### src/rtl/ws2812_pkg.sv
// ---------------------------------------------------------------------------
// ws2812_pkg
//
// Purpose:
//   Shared WS2812 timing source for the transmitter and the receiver. Pulse
//   timings are kept in nanoseconds and turned into clock cycles by
//   nsToCycles(), so every block derives its thresholds from the same numbers.
//   The package also holds the receiver FSM state encoding and the widths of
//   the receiver counters.
//
// Contents:
//   T_MIN_NS / T_THR_NS / T_HMAX_NS / T_RST_NS  pulse timings in ns
//   CNT_W, BIT_CNT_W, PIX_CNT_W, WORD_W         counter and word widths
//   rxState_t                                   receiver FSM states
//   nsToCycles()                                ns -> clock cycles (truncating)
// ---------------------------------------------------------------------------
package ws2812_pkg;

    // Shortest high-time still accepted as a data bit; anything shorter is a glitch.
    localparam int T_MIN_NS  = 150;
    // High-time at or above this decodes as a 1.
    localparam int T_THR_NS  = 600;
    // High-time at which the line is considered stuck high.
    localparam int T_HMAX_NS = 5000;
    // Low-time that latches the chain and ends a frame.
    localparam int T_RST_NS  = 50000;

    localparam int CNT_W     = 16;
    localparam int BIT_CNT_W = 5;
    localparam int PIX_CNT_W = 8;
    localparam int WORD_W    = 24;

    typedef enum logic [1:0] {
        ST_WAIT_GAP = 2'd0,
        ST_IDLE     = 2'd1,
        ST_HIGH     = 2'd2,
        ST_LOW      = 2'd3
    } rxState_t;

    // Integer truncation matches the transmitter's rounding.
    function automatic int nsToCycles(input int clkMhz, input int ns);
        return (clkMhz * ns) / 1000;
    endfunction

endpackage

### src/rtl/ws2812_rx_phy.sv
// ---------------------------------------------------------------------------
// ws2812_rx_phy
//
// Purpose:
//   Line-side half of the WS2812 receiver. Synchronizes the raw data line,
//   detects edges and measures the high and low times of each pulse. It turns
//   the line into single-cycle events that the framing logic consumes.
//
// Ports:
//   i_clk       system clock
//   i_rst_n     asynchronous active-low reset
//   i_din       raw data line, asynchronous to i_clk
//   o_bit_stb   one-cycle strobe: a well-formed bit was received
//   o_bit_val   value of that bit, valid with o_bit_stb
//   o_glitch    one-cycle strobe: high pulse shorter than T_MIN
//   o_overlong  one-cycle strobe: line held high for T_HMAX, frame aborted
//   o_gap       one-cycle strobe: low time reached T_RST, frame complete
// ---------------------------------------------------------------------------
module ws2812_rx_phy
    import ws2812_pkg::*;
#(
    parameter int CLK_MHZ = 27
) (
    input  logic i_clk,
    input  logic i_rst_n,
    input  logic i_din,
    output logic o_bit_stb,
    output logic o_bit_val,
    output logic o_glitch,
    output logic o_overlong,
    output logic o_gap
);

    localparam logic [CNT_W-1:0] T_MIN     = CNT_W'(nsToCycles(CLK_MHZ, T_MIN_NS));
    localparam logic [CNT_W-1:0] T_THR     = CNT_W'(nsToCycles(CLK_MHZ, T_THR_NS));
    localparam logic [CNT_W-1:0] T_HMAX    = CNT_W'(nsToCycles(CLK_MHZ, T_HMAX_NS));
    localparam logic [CNT_W-1:0] T_RST     = CNT_W'(nsToCycles(CLK_MHZ, T_RST_NS));
    localparam logic [CNT_W-1:0] T_RST_M1  = T_RST - CNT_W'(1);
    localparam logic [CNT_W-1:0] CNT_ONE   = CNT_W'(1);

    logic             r_sync1;
    logic             r_sync2;
    logic             r_sync3;
    rxState_t         r_state;
    logic [CNT_W-1:0] r_cnt;
    logic             r_bitStb;
    logic             r_bitVal;
    logic             r_glitch;
    logic             r_overlong;
    logic             r_gap;

    logic             w_rise;
    logic             w_fall;
    rxState_t         w_stateNext;
    logic [CNT_W-1:0] w_cntNext;
    logic             w_bitStbNext;
    logic             w_bitValNext;
    logic             w_glitchNext;
    logic             w_overlongNext;
    logic             w_gapNext;

    // r_sync3 is the previous synchronized sample, used only for edge detection.
    assign w_rise = r_sync2 & ~r_sync3;
    assign w_fall = ~r_sync2 & r_sync3;

    // State, pulse counter and registered strobes. The strobes are registered
    // so the framing logic sees clean single-cycle events.
    always_ff @(posedge i_clk or negedge i_rst_n) begin
        if (!i_rst_n) begin
            r_sync1    <= 1'b0;
            r_sync2    <= 1'b0;
            r_sync3    <= 1'b0;
            r_state    <= ST_WAIT_GAP;
            r_cnt      <= '0;
            r_bitStb   <= 1'b0;
            r_bitVal   <= 1'b0;
            r_glitch   <= 1'b0;
            r_overlong <= 1'b0;
            r_gap      <= 1'b0;
        end else begin
            r_sync1    <= i_din;
            r_sync2    <= r_sync1;
            r_sync3    <= r_sync2;
            r_state    <= w_stateNext;
            r_cnt      <= w_cntNext;
            r_bitStb   <= w_bitStbNext;
            r_bitVal   <= w_bitValNext;
            r_glitch   <= w_glitchNext;
            r_overlong <= w_overlongNext;
            r_gap      <= w_gapNext;
        end
    end

    // Next-state logic. r_cnt holds the number of cycles already spent at the
    // current level, so on the first cycle of the opposite level it equals the
    // full length of the pulse that just ended.
    always_comb begin
        w_stateNext    = r_state;
        w_cntNext      = r_cnt;
        w_bitStbNext   = 1'b0;
        w_bitValNext   = 1'b0;
        w_glitchNext   = 1'b0;
        w_overlongNext = 1'b0;
        w_gapNext      = 1'b0;

        unique case (r_state)
            // Wait for a full reset gap before trusting the line; any high
            // sample means we may be in the middle of someone else's frame.
            ST_WAIT_GAP: begin
                if (r_sync2) begin
                    w_cntNext = '0;
                end else if (r_cnt == T_RST_M1) begin
                    w_stateNext = ST_IDLE;
                    w_cntNext   = '0;
                end else begin
                    w_cntNext = r_cnt + CNT_ONE;
                end
            end

            ST_IDLE: begin
                if (w_rise) begin
                    w_stateNext = ST_HIGH;
                    w_cntNext   = CNT_ONE;
                end
            end

            // The overlong check comes first so a pulse that reaches T_HMAX is
            // never classified as a bit, even if it falls on that same cycle.
            ST_HIGH: begin
                if (r_cnt >= T_HMAX) begin
                    w_overlongNext = 1'b1;
                    w_stateNext    = ST_WAIT_GAP;
                    w_cntNext      = '0;
                end else if (w_fall) begin
                    if (r_cnt < T_MIN) begin
                        w_glitchNext = 1'b1;
                    end else begin
                        w_bitStbNext = 1'b1;
                        w_bitValNext = (r_cnt >= T_THR);
                    end
                    w_stateNext = ST_LOW;
                    w_cntNext   = CNT_ONE;
                end else begin
                    w_cntNext = r_cnt + CNT_ONE;
                end
            end

            ST_LOW: begin
                if (w_rise) begin
                    w_stateNext = ST_HIGH;
                    w_cntNext   = CNT_ONE;
                end else if (r_cnt == T_RST) begin
                    w_gapNext   = 1'b1;
                    w_stateNext = ST_IDLE;
                    w_cntNext   = '0;
                end else begin
                    w_cntNext = r_cnt + CNT_ONE;
                end
            end

            default: begin
                w_stateNext = ST_WAIT_GAP;
                w_cntNext   = '0;
            end
        endcase
    end

    assign o_bit_stb  = r_bitStb;
    assign o_bit_val  = r_bitVal;
    assign o_glitch   = r_glitch;
    assign o_overlong = r_overlong;
    assign o_gap      = r_gap;

endmodule

### src/rtl/vin_ws2812_rx.sv
// ---------------------------------------------------------------------------
// vin_ws2812_rx
//
// Purpose:
//   WS2812 stream decoder input plugin. Assembles decoded bits into 24-bit GRB
//   pixel words, captures the word of one selected pixel position per frame
//   and reports how many complete pixels each finished frame carried.
//
// Parameters:
//   CLK_MHZ    system clock in MHz; all pulse thresholds derive from it
//   LED_INDEX  pixel position (0..255) whose GRB word is captured
//
// Ports:
//   clk         system clock
//   rst_n       asynchronous active-low reset; clears all state and outputs
//   din         raw WS2812 data line, asynchronous to clk
//   value       [23:0] last captured GRB word,
//               [31:24] pixel count of the last completed frame (saturating)
//   valid       one-cycle pulse when value[23:0] updates
//   frame_done  one-cycle pulse when a reset gap ends a frame
//   error       sticky malformed-pulse flag, cleared by rst_n or frame_done
// ---------------------------------------------------------------------------
module vin_ws2812_rx
    import ws2812_pkg::*;
#(
    parameter int CLK_MHZ   = 27,
    parameter int LED_INDEX = 0
) (
    input  logic        clk,
    input  logic        rst_n,
    input  logic        din,
    output logic [31:0] value,
    output logic        valid,
    output logic        frame_done,
    output logic        error
);

    localparam logic [PIX_CNT_W-1:0] LED_IDX  = PIX_CNT_W'(LED_INDEX);
    localparam logic [PIX_CNT_W-1:0] PIX_MAX  = '1;
    localparam logic [BIT_CNT_W-1:0] LAST_BIT = BIT_CNT_W'(WORD_W - 1);

    logic                 w_bitStb;
    logic                 w_bitVal;
    logic                 w_glitch;
    logic                 w_overlong;
    logic                 w_gap;

    // Only the first 23 bits of a pixel need storing; the 24th bit is merged
    // combinationally so the word is available on the strobe cycle itself.
    logic [WORD_W-2:0]    r_shift;
    logic [BIT_CNT_W-1:0] r_bitCnt;
    logic [PIX_CNT_W-1:0] r_pixCnt;
    logic [WORD_W-1:0]    r_word;
    logic [PIX_CNT_W-1:0] r_frameCnt;
    logic                 r_valid;
    logic                 r_frameDone;
    logic                 r_error;

    logic [WORD_W-1:0]    w_wordNext;
    logic                 w_lastBit;
    logic                 w_capture;

    ws2812_rx_phy #(
        .CLK_MHZ    (CLK_MHZ)
    ) u_phy (
        .i_clk      (clk),
        .i_rst_n    (rst_n),
        .i_din      (din),
        .o_bit_stb  (w_bitStb),
        .o_bit_val  (w_bitVal),
        .o_glitch   (w_glitch),
        .o_overlong (w_overlong),
        .o_gap      (w_gap)
    );

    assign w_wordNext = {r_shift, w_bitVal};
    assign w_lastBit  = (r_bitCnt == LAST_BIT);
    assign w_capture  = w_bitStb && w_lastBit && (r_pixCnt == LED_IDX);

    // Bit and pixel bookkeeping. Counters restart whenever a frame ends or is
    // aborted, which is exactly when the line returns to the idle state, so
    // the next rising edge always starts from a clean pixel 0, bit 0. A
    // partial pixel left over at a gap simply gets dropped here.
    always_ff @(posedge clk or negedge rst_n) begin
        if (!rst_n) begin
            r_shift  <= '0;
            r_bitCnt <= '0;
            r_pixCnt <= '0;
        end else if (w_gap || w_overlong) begin
            r_bitCnt <= '0;
            r_pixCnt <= '0;
        end else if (w_bitStb) begin
            r_shift <= w_wordNext[WORD_W-2:0];
            if (w_lastBit) begin
                r_bitCnt <= '0;
                if (r_pixCnt != PIX_MAX) begin
                    r_pixCnt <= r_pixCnt + PIX_CNT_W'(1);
                end
            end else begin
                r_bitCnt <= r_bitCnt + BIT_CNT_W'(1);
            end
        end
    end

    // Output capture. The selected pixel's word and the frame's pixel count
    // are held until overwritten; valid and frame_done pulse for one cycle.
    // An aborted frame never produces w_gap, so its count is never published.
    always_ff @(posedge clk or negedge rst_n) begin
        if (!rst_n) begin
            r_word      <= '0;
            r_frameCnt  <= '0;
            r_valid     <= 1'b0;
            r_frameDone <= 1'b0;
        end else begin
            r_valid     <= 1'b0;
            r_frameDone <= 1'b0;
            if (w_capture) begin
                r_word  <= w_wordNext;
                r_valid <= 1'b1;
            end
            if (w_gap) begin
                r_frameCnt  <= r_pixCnt;
                r_frameDone <= 1'b1;
            end
        end
    end

    // Sticky error flag: any malformed pulse sets it and it survives until a
    // frame completes cleanly, so software polling once per frame sees it.
    always_ff @(posedge clk or negedge rst_n) begin
        if (!rst_n) begin
            r_error <= 1'b0;
        end else if (w_gap) begin
            r_error <= 1'b0;
        end else if (w_glitch || w_overlong) begin
            r_error <= 1'b1;
        end
    end

    assign value      = {r_frameCnt, r_word};
    assign valid      = r_valid;
    assign frame_done = r_frameDone;
    assign error      = r_error;

endmodule
### config.mk
export PLATFORM = asap7
export DESIGN_NAME = vin_ws2812_rx
export DESIGN_NICKNAME = d
export VERILOG_FILES = /design/src/rtl/ws2812_pkg.sv /design/src/rtl/ws2812_rx_phy.sv /design/src/rtl/vin_ws2812_rx.sv
export SDC_FILE = /design/constraint.sdc
export NUM_CORES = 1
export LEC_CHECK = 0
export ABC_CLOCK_PERIOD_IN_PS = 380
export BUFFER_PORTS_ARGS = -buffer_cell BUFx4_ASAP7_75t_R
export CAP_MARGIN = 20
export CORE_ASPECT_RATIO = 0.8
export CORE_MARGIN = 2
export CORE_UTILIZATION = 60
export CORNER = TC
export CTS_CLUSTER_DIAMETER = 40
export DETAILED_ROUTE_END_ITERATION = 8
export PLACE_DENSITY = 0.91
export RECOVER_POWER = 50
export SETUP_SLACK_MARGIN = 10.0
export SLEW_MARGIN = 20
export SYNTH_ARGS = -nofsm -noshare
export SYNTH_HDL_FRONTEND = slang
export SYNTH_SLANG_ARGS = --single-unit
### constraint.sdc
# times in ps, capacitances in fF
create_clock -name clk -period 380 [get_ports clk]
set_input_delay 114 -clock clk [delete_from_list [all_inputs] [get_ports clk]]
set_output_delay 114 -clock clk [all_outputs]
set_load 1 [all_outputs]
; Yosys cells after proc, flatten, opt, wreduce, memory -nomap -nowiden
; Index checks and enable logic that the tools add are counted.
[totals]
input_bits = 3
reg_bits = 97
output_inout_bits = 35
[classes]
addsub = 3
n_mux = 44
magnitude_cmp = 3
n_reduce_logical = 13
eq_ne = 12
bitwise = 5
[op_table]
columns = cell, n
row1 = $mux 16, 7
row2 = $pmux 16 s4, 1
row3 = $eq 16x11->1 const B, 2
row4 = $mux 8, 4
row5 = $mux 1, 21
row6 = $add 16x1->16 const B, 1
row7 = $ge 16x5->1 const B, 1
row8 = $ge 16x8->1 const B, 1
row9 = $lt 16x3->1 const B, 1
row10 = $mux 5, 3
row11 = $mux 2, 7
row12 = $add 8x1->8 const B, 1
row13 = $logic_not 8->1, 1
row14 = $ne 8x8->1 const B, 1
row15 = $pmux 2 s4, 1
row16 = $reduce_bool 2->1, 4
row17 = $ne 3x1->1 const B, 2
row18 = $add 5x1->5 const B, 1
row19 = $eq 5x5->1 const B, 1
row20 = $reduce_and 5->1, 1
row21 = $eq 2x2->1 const B, 2
row22 = $ne 2x1->1 const B, 2
row23 = $not 1->1, 3
row24 = $reduce_and 3->1, 1
row25 = other kinds (7), 10

; Longest topological paths before layout
; Gate-level depths: netlist of run 1.
[logic_depth]
ltp_word = 5
depth_mapped = 8
depth_no_buf = 6

; Hierarchy
; From an unflattened synthesis of run 1, not the netlist that was laid out.
[hier_totals]
hier_cells = 454
area_unflattened_um2 = 69.663
[modules_own_cells]
columns = mod, area_each_um2, instances, cells_per_inst
row1 = vin_ws2812_rx, 47.881, 1, 307
row2 = ws2812_rx_phy, 21.783, 1, 147

; Worst setup path before layout of run 1
; No wires, ideal clock.
[synth_path]
kind = register -> register
startpoint = reg u_phy.r_state[0]
endpoint = reg u_phy.r_cnt[12]
slack_ps = 34.4
setup_time_ps = 18.7
path_stages_with_launch = 9
path_buffers = 2
arrival_time_ps = 326.9
cell_sequence = DFFASRHQNx1 > INVx4 > OA211x2 > OR4x1 > BUFx6f > OR5x1 > BUFx6f > XOR2x2 > AND2x2
[synth_via]
elab_chain_len = 2
word_cells_on_any_way = 6
classes_between = 4 x eq/ne / 1 x mux / 1 x reduce/logical
[synth_lines]
columns = item, line_no
row1 = start: declaration, ws2812_rx_phy.sv:44  ; rxState_t r_state;
row2 = start signal: assignment, ws2812_rx_phy.sv:84  ; r_state <= w_stateNext;
row3 = $eq 2x2->1 (tied with other cells), ws2812_rx_phy.sv:106  ; unique case (r_state)
row4 = $pmux 16 s4 / $ne 2x1->1 (equally long branches), -
row5 = end signal: assignment, ws2812_rx_phy.sv:85  ; r_cnt <= w_cntNext;
row6 = end: declaration, ws2812_rx_phy.sv:45  ; logic [CNT_W-1:0] r_cnt;
; Several ways; a longest one is shown, not always the timed one.
; A chain may end at the register's enable or synchronous reset.

; Worst setup path in the final report of run 1
; Same ends and word-level chain as after synthesis.

==> flow_summary.json, run 1 <==
{
  "cp.required_ps": 429,
  "grt_pass1_vias": 3809,
  "max_stage_delay_ps": 86,
  "avgSynthCellArea_um2": 0.158,
  "vias_per_cell": 6.60,
  "crit_chain": "INVx4 -> OA211x2 -> OR4x1 -> OR5x1 -> XOR2x2 -> AND2x2",
  "outcome": "finished, final reports clean",
  "clock-sinks": 97,
  "whs_ps": 45.5,
  "fin_crit_sh_pct": 95.7,
  "cp_max_fo": 9,
  "leakage_uw": 0.0631,
  "routedWlPerCell_um": 1.66,
  "synth.distinct_cells": 34,
  "cts_setup_buffers": 0,
  "synth_area_um2": 65.9,
  "slew_viol_final": 0,
  "min_period_ps": 364,
  "ys_seq_elements": 97,
  "criticalPathCategory": "reg2reg",
  "min_path_type": "reg2reg",
  "finalWeightedCongestion": 0.546,
  "wirelength_mm": 1.03,
  "overflow": 0,
  "gr-usage-all-layers_pct": 6.24,
  "maxCapViolCount": 0,
  "rows": 34,
  "syn_to_final_growth_pct": 17.0,
  "fmax_mhz": 2750,
  "grt_pass1_wl_mm": 1.77,
  "start_util_pct": 61.8,
  "synth_cells": 417,
  "cts_root_buffer": "BUFx4",
  "io_buffer_count": 37,
  "clock-skew-final_ps": 5.70,
  "synth_largest_area_cell": "DFFASRHQNx1",
  "cellPowerDensity_nw_per_um2": 4570,
  "finalSetupTns_ps": 0,
  "numCtsBuffers": 9,
  "worst_slew_pin_slew_ps": 233,
  "fin_nets": 551,
  "drive_above_1_share_pct": 29.1,
  "die_area_um2": 210,
  "vias": 4097,
  "worst_path_max_delay_cell": "DFFASRHQNx1",
  "dp_hpwl_um": 740,
  "synth.area.top_cells": "DFFASRHQNx1, NAND2x1, AND2x2",
  "arrival_ps": 413,
  "rsz0062_at_grt": "no",
  "cts_htree_levels": 3,
  "hold_viol_final": 0,
  "die_y_um": 13.4,
  "io_pins": 38,
  "ir_drop_mv": 1.87,
  "dieWidth_um": 15.7,
  "setup_viol": 0,
  "drt_first_pass_iters": 4,
  "critPathLaunchType": "flip-flop",
  "ys_seq_area_share_pct": 55.8,
  "synth_warnings": 1,
  "ctsResizeCount": 0,
  "drtIter0Drc": 141,
  "clk_path_buf_depth": 2,
  "cts_tree": "done",
  "core-area_um2": 107,
  "synth_top_area_share_pct": 55.8,
  "ant_nets": 0,
  "cts_hold_buf": 0,
  "grt_max_degree": 54,
  "clk_pin_slew_worst_paths_ps": 30,
  "slew_headroom_pct": 27.1,
  "cp-end-kind": "flip-flop",
  "antennaDiodeCount": 0,
  "insertion_delay_ps": 67,
  "synth-main-ff-cell": "DFFASRHQNx1",
  "drcViolationCount": 0,
  "synthArstFlopShare_pct": 100
}
## worst max-delay path, delay by kind of cell (launching register included)
kind | cells | cell delay [ps]
AO/OA/AOI/OAI | 1 | 48
XOR/XNOR | 1 | 46
flip-flops | 1 | 86
AND/OR/NAND/NOR | 3 | 143
buffers and inverters | 1 | 21
## cell usage after synthesis (2+ instances only)
| library cell | count |
|---|---|
| AND3x1 | 16 |
| OR5x1 | 4 |
| AND5x1 | 4 |
| OR2x2 | 3 |
| AND2x2 | 40 |
| XNOR2x2 | 2 |
| AND4x1 | 6 |
| AO21x1 | 6 |
| OR4x2 | 2 |
| NOR2x1 | 5 |
| AOI21x1 | 25 |
| OAI21x1 | 11 |
| XOR2x2 | 8 |
| BUFx6f | 2 |
| OR4x1 | 9 |
| BUFx3 | 5 |
| INVx1 | 52 |
| DFFASRHQNx1 | 97 |
| OA21x2 | 33 |
| BUFx2 | 14 |
| OA211x2 | 6 |
| AO221x2 | 2 |
| NAND2x1 | 42 |
| OR3x1 | 13 |
## final cells by class
class	count	area (um2)
Sequential cell	97	36.8
Fill cell	473	29.5
Multi-Input combinational cell	245	24.9
Timing Repair Buffer	45	4.49
Tie cell	97	4.24
Inverter	53	2.36
Tap cell	68	1.98
Clock inverter	7	1.37
Clock buffer	9	0.919
## registers in the layout (all words and copies together), names as in the netlist, 2 cells and up
| name | cells |
|---|---|
| u_phy.r_state | 2 |
| r_frameCnt | 8 |
| r_word | 24 |
| r_shift | 23 |
| r_pixCnt | 8 |
| r_bitCnt | 5 |
| u_phy.r_cnt | 16 |
## power by group
part | switching [uW] | internal (uW) | leakage (uW)
logic | 15.7 | 2.83 | 0.0474
registers | 1.27 | 165 | 0.0137
clock network | 112 | 55.4 | 0.00200
total | 129 | 223 | 0.0631
## per-stage QoR
step	setup slack (ps)	std cells	area [um2]	util [%]	power (uW)
3_5_place_dp	27.1	605	74.9	70.3	191
4_1_cts	19.2	621	77.2	72.5	354
5_1_grt	10.6	621	77.1	72.3	365
2_1_floorplan	34.4	513	70.1	-	184
3_3_place_gp	34.1	605	74.9	70.3	191
6_report	16.4	621	77.1	72.3	352
## layout by cell type, fill, tap and decap left out, types with 8 or more instances in the layout
cell type | netlist | routed
AND2x2 | 40 | 40
AND3x1 | 16 | 16
AOI21x1 | 25 | 25
BUFx4 | 0 | 45
DFFASRHQNx1 | 97 | 97
INVx1 | 52 | 52
NAND2x1 | 42 | 42
OA21x2 | 33 | 33
OAI21x1 | 11 | 11
OR3x1 | 13 | 13
OR4x1 | 9 | 9
TIEHIx1 | 1 | 97
XOR2x2 | 8 | 8
## cell families (layout without fill, tap and decap cells)
family	count (synthesis)	in the layout	synth area share, %
other cells	1	97	0.0664
flops	97	97	55.8
buf+inv	74	114	6.24
compound gates	88	88	14.9
simple gates	147	147	20.5
xor+xnor	10	10	2.44
## per-layer routing
layer / vias to the layer above / wire length (um) / track usage [%]
M2: 2317 / 376 / 13.9
M1: 1540 / - / -
M4: 31 / 82 / 1.89
M5: 0 / 22 / 1.44
M3: 209 / 547 / 13.1
M6: 0 / 0 / 0
M7: - / 0 / 0
## worst paths after layout
check	cells after the start	to	slack, ps	startpoint
min reg2reg	1	u_phy.r_sync2	46	u_phy.r_sync1
min	1	u_phy.r_sync2	46	u_phy.r_sync1
max	6	u_phy.r_cnt[12]	16	u_phy.r_state[0]
max in group asynchronous	2	u_phy.r_sync2	118	rst_n
max reg2reg	6	u_phy.r_cnt[12]	16	u_phy.r_state[0]
min in group asynchronous	1	r_word[13]	73	rst_n
Power figures use the tool's default switching activity.
==> inputs of run 2 (changes only) <==
--- a/config.mk
+++ b/config.mk
@@ -9,7 +9,6 @@
 export BUFFER_PORTS_ARGS = -buffer_cell BUFx4_ASAP7_75t_R
 export CAP_MARGIN = 20
 export CORE_ASPECT_RATIO = 0.8
-export CORE_MARGIN = 2
 export CORE_UTILIZATION = 60
 export CORNER = TC
 export CTS_CLUSTER_DIAMETER = 40
@@ -20,4 +19,6 @@
 export SLEW_MARGIN = 20
 export SYNTH_ARGS = -nofsm -noshare
 export SYNTH_HDL_FRONTEND = slang
+export SYNTH_HIERARCHICAL = 1
+export SYNTH_MINIMUM_KEEP_SIZE = 0
 export SYNTH_SLANG_ARGS = --single-unit
==> flow_summary.json, run 2 <==
{
  "wl_m4_um": 129,
  "cts_hold_buf": 0,
  "vias_per_cell": 6.97,
  "min_path_type": "reg2reg",
  "grt_pass1_wl_mm": 1.90,
  "rsz0062_at_grt": "no",
  "synth.area.top_cells": "DFFASRHQNx1, AOI21x1, AND3x1",
  "cts_root_buffer": "BUFx4",
  "cts_setup_buffers": 0,
  "ant_nets": 0,
  "top_layer_used": "M5",
  "layout_common_cells": "DFFASRHQNx1, TIEHIx1, INVx1",
  "grt_pass1_vias": 4181,
  "die_area_um2": 163,
  "core-area_um2": 113,
  "setup_viol": 0,
  "insertion_delay_ps": 66,
  "ir_drop_mv": 2.02,
  "gr-usage-all-layers_pct": 8.80,
  "synth_top_cells_by_count": "DFFASRHQNx1, INVx1, AND3x1",
  "max_flop_register": "r_word",
  "reg2reg_depth": 5,
  "wl_m3_um": 609,
  "finalSetupTns_ps": 0,
  "fmax_mhz": 3200,
  "vias": 4551,
  "largest_reg_flops": 24,
  "die_y_um": 11.6,
  "clock-sinks": 97,
  "synth_largest_area_cell": "DFFASRHQNx1",
  "cellPowerDensity_nw_per_um2": 4560,
  "drt-m2-wl_um": 384,
  "dp_hpwl_um": 815,
  "syn_to_final_growth_pct": 14.3,
  "criticalPathCategory": "reg2reg",
  "ys_seq_elements": 97,
  "min_period_ps": 312,
  "cp.required_ps": 429,
  "fill_cells": 539,
  "arrival_ps": 361,
  "io_pins": 38,
  "synth-main-ff-cell": "DFFASRHQNx1",
  "overflow": 0,
  "drcViolationCount": 0,
  "drive_above_1_share_pct": 21.4,
  "routedWlPerCell_um": 1.76,
  "synth_warnings": 33,
  "finalInstanceArea_um2": 79.6,
  "io_buffer_count": 37,
  "clock-skew-final_ps": 5.22,
  "slew_headroom_pct": 52.0,
  "cts_tree": "done",
  "clk_path_buf_depth": 2,
  "hold_viol_final": 0,
  "max_stage_delay_ps": 75,
  "drtIter0Drc": 98,
  "synthArstFlopShare_pct": 100,
  "cp_max_fo": 15,
  "finalWeightedCongestion": 0.558,
  "worst_path_max_delay_cell": "DFFASRHQNx1",
  "maxCapViolCount": 0,
  "dieWidth_um": 14.0,
  "antennaDiodeCount": 0,
  "wirelength_mm": 1.15,
  "critPathLaunchType": "flip-flop",
  "grt_max_degree": 98,
  "drt_first_pass_iters": 3,
  "rows": 35,
  "synth_cells": 454,
  "cts_htree_levels": 3,
  "fin_nets": 581,
  "start_util_pct": 61.5,
  "crit_chain": "AND4x2 -> AND5x2 -> AND4x1 -> AO211x2 -> OA211x2",
  "ctsResizeCount": 0,
  "hold_path_depth": 1,
  "worst_slew_pin_slew_ps": 154,
  "numCtsBuffers": 9,
  "clk_pin_slew_worst_paths_ps": 28,
  "synth.distinct_cells": 36,
  "cp-end-kind": "flip-flop",
  "leakage_uw": 0.0635,
  "largestRegisters": "r_word: 24 flops, r_shift: 23 flops, u_phy/r_cnt: 16 flops",
  "outcome": "finished, final reports clean",
  "slew_viol_final": 0,
  "fin_crit_sh_pct": 82.1,
  "ys_seq_area_share_pct": 52.8,
  "yosysMostFrequentCell": "DFFASRHQNx1",
  "synth_area_um2": 69.7,
  "avgSynthCellArea_um2": 0.153,
  "dpl_cell_area_um2": 77.7,
  "synth_top_area_share_pct": 52.8
}
## run 2: cell types whose count changed in the layout (fill, tap and decap cells not counted), moves of 8 or more
cell     delta
AND3x1     +42
AND2x2     -32
AOI21x1    +23
NAND2x1    -23
OA21x2     -17
INVx1      +14
AO21x1      +9
OA211x2     +8
## run 2: layer usage
metal	global-route usage, %	vias up
M1	-	1691
M2	19.7	2538
M3	18.3	287
M4	3.23	35
M5	1.94	0
M6	0	0
M7	0	-
## run 2: cell families (layout without fill, tap and decap cells)
family,after synthesis,in the layout,synth area share [%]
other cells,2,97,0.126
xor+xnor,5,5,1.15
compound gates,107,107,17.8
simple gates,148,148,20.3
buf+inv,95,129,7.83
flops,97,97,52.8
## run 2: final timing paths
kind	from	endpoint	slack, ps
max in group asynchronous	rst_n	r_frameCnt[6]	83
worst max-delay path	u_phy/r_cnt[11]	u_phy/r_cnt[3]	68
worst min register to register	u_phy/r_sync1	u_phy/r_sync2	46
min in group asynchronous	rst_n	r_word[8]	64
worst min-delay path	u_phy/r_sync1	u_phy/r_sync2	46
worst max register to register	u_phy/r_cnt[11]	u_phy/r_cnt[3]	68
## run 2: worst max-delay path: cells and delay by family (launching register included)
kind / cells / cell delay [ps]
AO/OA/AOI/OAI: 2 / 82
flip-flops: 1 / 75
AND/OR/NAND/NOR: 3 / 133
## run 2: per-stage QoR
step | utilization [%] | std cells | hold WS, ps | power [uW] | setup slack (ps)
after floorplan | - | 549 | 46.6 | 185 | 89.5
after global placement | 68.6 | 635 | 46.8 | 191 | 80.8
after detailed placement | 68.6 | 635 | 47.8 | 191 | 74.0
after CTS | 70.2 | 651 | 46.6 | 365 | 69.4
after global routing | 70.3 | 653 | 46.2 | 374 | 60.3
final | 70.3 | 653 | 46.0 | 363 | 67.9
## run 2: power by group
part | internal, uW | total (uW) | switching, uW | leakage (uW)
sequential | 165 | 167 | 1.60 | 0.0137
clock | 77.9 | 177 | 99.2 | 0.00223
combinational | 3.29 | 18.9 | 15.6 | 0.0475
## run 2: layout make-up
type | instances | area [um2] | share of cell area (%)
inverters | 68 | 3.03 | 3.81
clock inverters | 3 | 0.262 | 0.330
tie cells | 97 | 4.24 | 5.33
multi-input cells | 260 | 27.4 | 34.3
flip-flops and latches | 97 | 36.8 | 46.2
well taps | 70 | 2.04 | 2.56
repair buffers | 45 | 4.39 | 5.51
clock buffers | 13 | 1.55 | 1.94
==> inputs of run 3 (changes only) <==
--- a/config.mk
+++ b/config.mk
@@ -5,15 +5,16 @@
 export SDC_FILE = /design/constraint.sdc
 export NUM_CORES = 1
 export LEC_CHECK = 0
-export ABC_CLOCK_PERIOD_IN_PS = 380
+export ABC_AREA = 1
+export ABC_CLOCK_PERIOD_IN_PS = 290
 export BUFFER_PORTS_ARGS = -buffer_cell BUFx4_ASAP7_75t_R
 export CAP_MARGIN = 20
 export CORE_ASPECT_RATIO = 0.8
-export CORE_UTILIZATION = 60
+export CORE_UTILIZATION = 61
 export CORNER = TC
 export CTS_CLUSTER_DIAMETER = 40
 export DETAILED_ROUTE_END_ITERATION = 8
-export PLACE_DENSITY = 0.91
+export PLACE_DENSITY = 0.92
 export RECOVER_POWER = 50
 export SETUP_SLACK_MARGIN = 10.0
 export SLEW_MARGIN = 20
==> constraint.sdc (replaced) <==
# times in ps, capacitances in fF
create_clock -name clk -period 290 [get_ports clk]
set_input_delay 87 -clock clk [delete_from_list [all_inputs] [get_ports clk]]
set_output_delay 87 -clock clk [all_outputs]
set_load 1 [all_outputs]
==> flow_summary.json, run 3 <==
{
  "hold_path_depth": 1,
  "dp_hpwl_um": 950,
  "grt_pass1_wl_mm": 2.18,
  "rows": 36,
  "multi_input_area_um2": 33.7,
  "drcViolationCount": 0,
  "rsz0062_at_grt": "no",
  "synth_area_um2": 77.1,
  "fin_nets": 688,
  "insertion_delay_ps": 67,
  "finalWeightedCongestion": 0.544,
  "cp_max_fo": 6,
  "cts_hold_buf": 0,
  "gr-usage-all-layers_pct": 9.35,
  "die_y_um": 12.1,
  "fin_crit_sh_pct": 93.0,
  "synth_warnings": 33,
  "fmax_mhz": 3710,
  "clock-sinks": 97,
  "cts_htree_levels": 3,
  "ant_nets": 0,
  "clk_path_buf_depth": 2,
  "synth.area.top_cells": "DFFASRHQNx1, OAI21x1, NOR2x1",
  "drtIter0Drc": 105,
  "drive_above_1_share_pct": 19.9,
  "hold_end": "u_phy/r_sync1",
  "syn_to_final_growth_pct": 17.3,
  "synth-main-ff-cell": "DFFASRHQNx1",
  "avgSynthCellArea_um2": 0.146,
  "overflow": 0,
  "cellPowerDensity_nw_per_um2": 5380,
  "synth_cells": 527,
  "fill_cells": 548,
  "finalSetupTns_ps": 0,
  "synth_largest_area_cell": "DFFASRHQNx1",
  "wirelength_mm": 1.28,
  "grt_max_degree": 47,
  "cp-end-kind": "flip-flop",
  "antennaDiodeCount": 0,
  "dieWidth_um": 14.6,
  "reg2reg_slack_ps": 20,
  "synthArstFlopShare_pct": 100,
  "ir_drop_mv": 3.32,
  "maxCapViolCount": 0,
  "r2r_end": "u_phy/r_state[0]",
  "arrival_ps": 319,
  "slew_viol_final": 0,
  "ys_seq_elements": 97,
  "dpl_cell_area_um2": 87.8,
  "min_from": "din",
  "power_uw": 486,
  "hold_viol_final": 0,
  "io_buffer_count": 37,
  "largest_reg_flops": 24,
  "critPathLaunchType": "flip-flop",
  "layout_common_cells": "DFFASRHQNx1, TIEHIx1, OAI21x1",
  "max_flop_register": "r_word",
  "cts_tree": "done",
  "cp.required_ps": 339,
  "finalInstanceArea_um2": 90.4,
  "worst_slew_pin_slew_ps": 206,
  "largestRegisters": "r_word: 24 flops, r_shift: 23 flops, u_phy/r_cnt: 16 flops",
  "io_pins": 38,
  "synth_top_cells_by_count": "DFFASRHQNx1, OAI21x1, INVx1",
  "die_area_um2": 176,
  "core-area_um2": 122,
  "clk_pin_slew_worst_paths_ps": 31,
  "seq_area_um2": 36.8,
  "numCtsBuffers": 9,
  "leakage_uw": 0.0719,
  "clock-skew-final_ps": 5.27,
  "drt_first_pass_iters": 4,
  "min_period_ps": 270,
  "min_path_type": "in2reg",
  "vias_per_cell": 6.59,
  "slew_headroom_pct": 35.6,
  "yosysMostFrequentCell": "DFFASRHQNx1",
  "whs_ps": 23.3,
  "outcome": "finished, final reports clean",
  "vias": 5018,
  "synth_top_area_share_pct": 47.7,
  "reg2reg_depth": 8,
  "grt_pass1_vias": 4675,
  "setup_viol": 0,
  "start_util_pct": 63.3,
  "routedWlPerCell_um": 1.67,
  "r2r-start": "u_phy/r_sync2",
  "ys_seq_area_share_pct": 47.7,
  "cts_root_buffer": "BUFx4",
  "synth.distinct_cells": 32,
  "criticalPathCategory": "reg2reg"
}
==> run 3: cell count changes in the layout (fill, tap and decap cells not counted), moves of 23 or more <==
cell     change
BUFx3       +24
NOR2x1      +35
AND3x1      -53
NAND2x1     +23
AO21x1      +24
OAI21x1     +84
==> run 3: layer usage <==
metal  global-route usage [%]  vias up  wire [um]
M5                       2.27        0         29
M3                       19.4      318        679
M4                       2.43       30        130
M6                          0        0          0
M7                          0        -          0
M2                       21.7     2775        436
M1                          -     1895          -
==> run 3: logic make-up (layout without fill, tap and decap cells) <==
group,after synthesis,after routing,synth area share [%]
AOI/OAI and AO/OA,164,164,23.4
xor gates and xnor gates,12,12,2.50
buffers and inverters,114,182,8.61
DFF,97,97,47.7
other,2,97,0.114
and+or+nand+nor,138,138,17.7
==> run 3: worst max-delay path, stage by stage (launching register included) <==
cell         delay, ps
DFFASRHQNx1         74
INVx4               14
NAND2x1             22
AND3x2              45
BUFx3               33
AOI21x1             20
INVx1               16
OAI21x1             11
NAND2x1             16
==> run 3: how the worst max path moves through the flow <==
stage,start,to,slack (ps),cells after the start
after global placement,u_phy/r_cnt[0],u_phy/r_cnt[12],9,8
after detailed placement,u_phy/r_cnt[5],u_phy/r_cnt[12],5,8
after CTS,u_phy/r_cnt[5],u_phy/r_cnt[10],14,9
final,u_phy/r_sync2,u_phy/r_state[0],20,8
after global routing,u_phy/r_cnt[5],u_phy/r_cnt[12],11,9
after floorplan,u_phy/r_cnt[7],u_phy/r_cnt[10],6,10
==> run 3: repair_timing <==
| action | 4_1_cts | 5_1_grt |
|---|---|---|
| endpoints found under the setup margin | 15 | 16 |
| setup buffers | 2 | 2 |
| resized for setup | 0 | 2 |
| endpoints found under the hold margin | 0 | 0 |
| pin swaps | 1 | 4 |
==> run 3: layout make-up <==
cell class,count,area share (%)
Tie cell,97,4.70
Clock buffer,10,1.24
Tap cell,72,2.32
Clock inverter,6,1.21
Sequential cell,97,40.7
Inverter,93,4.78
Multi-Input combinational cell,314,37.2
Timing Repair Buffer,73,7.83
==> run 3: power breakdown <==
part           internal [uW]  switching (uW)  leakage, uW  total (uW)
Sequential               216            1.55       0.0137         218
Combinational           7.05            25.6       0.0559        32.7
Clock                   85.6             150      0.00225         235
==> run 3: through the flow <==
step | cells | setup slack (ps) | util [%]
2_1_floorplan | 622 | 5.97 | -
5_1_grt | 762 | 10.6 | 74.2
4_1_cts | 760 | 13.6 | 74.2
3_5_place_dp | 742 | 5.08 | 72.1
6_report | 762 | 20.2 | 74.2
3_3_place_gp | 742 | 8.91 | 72.1
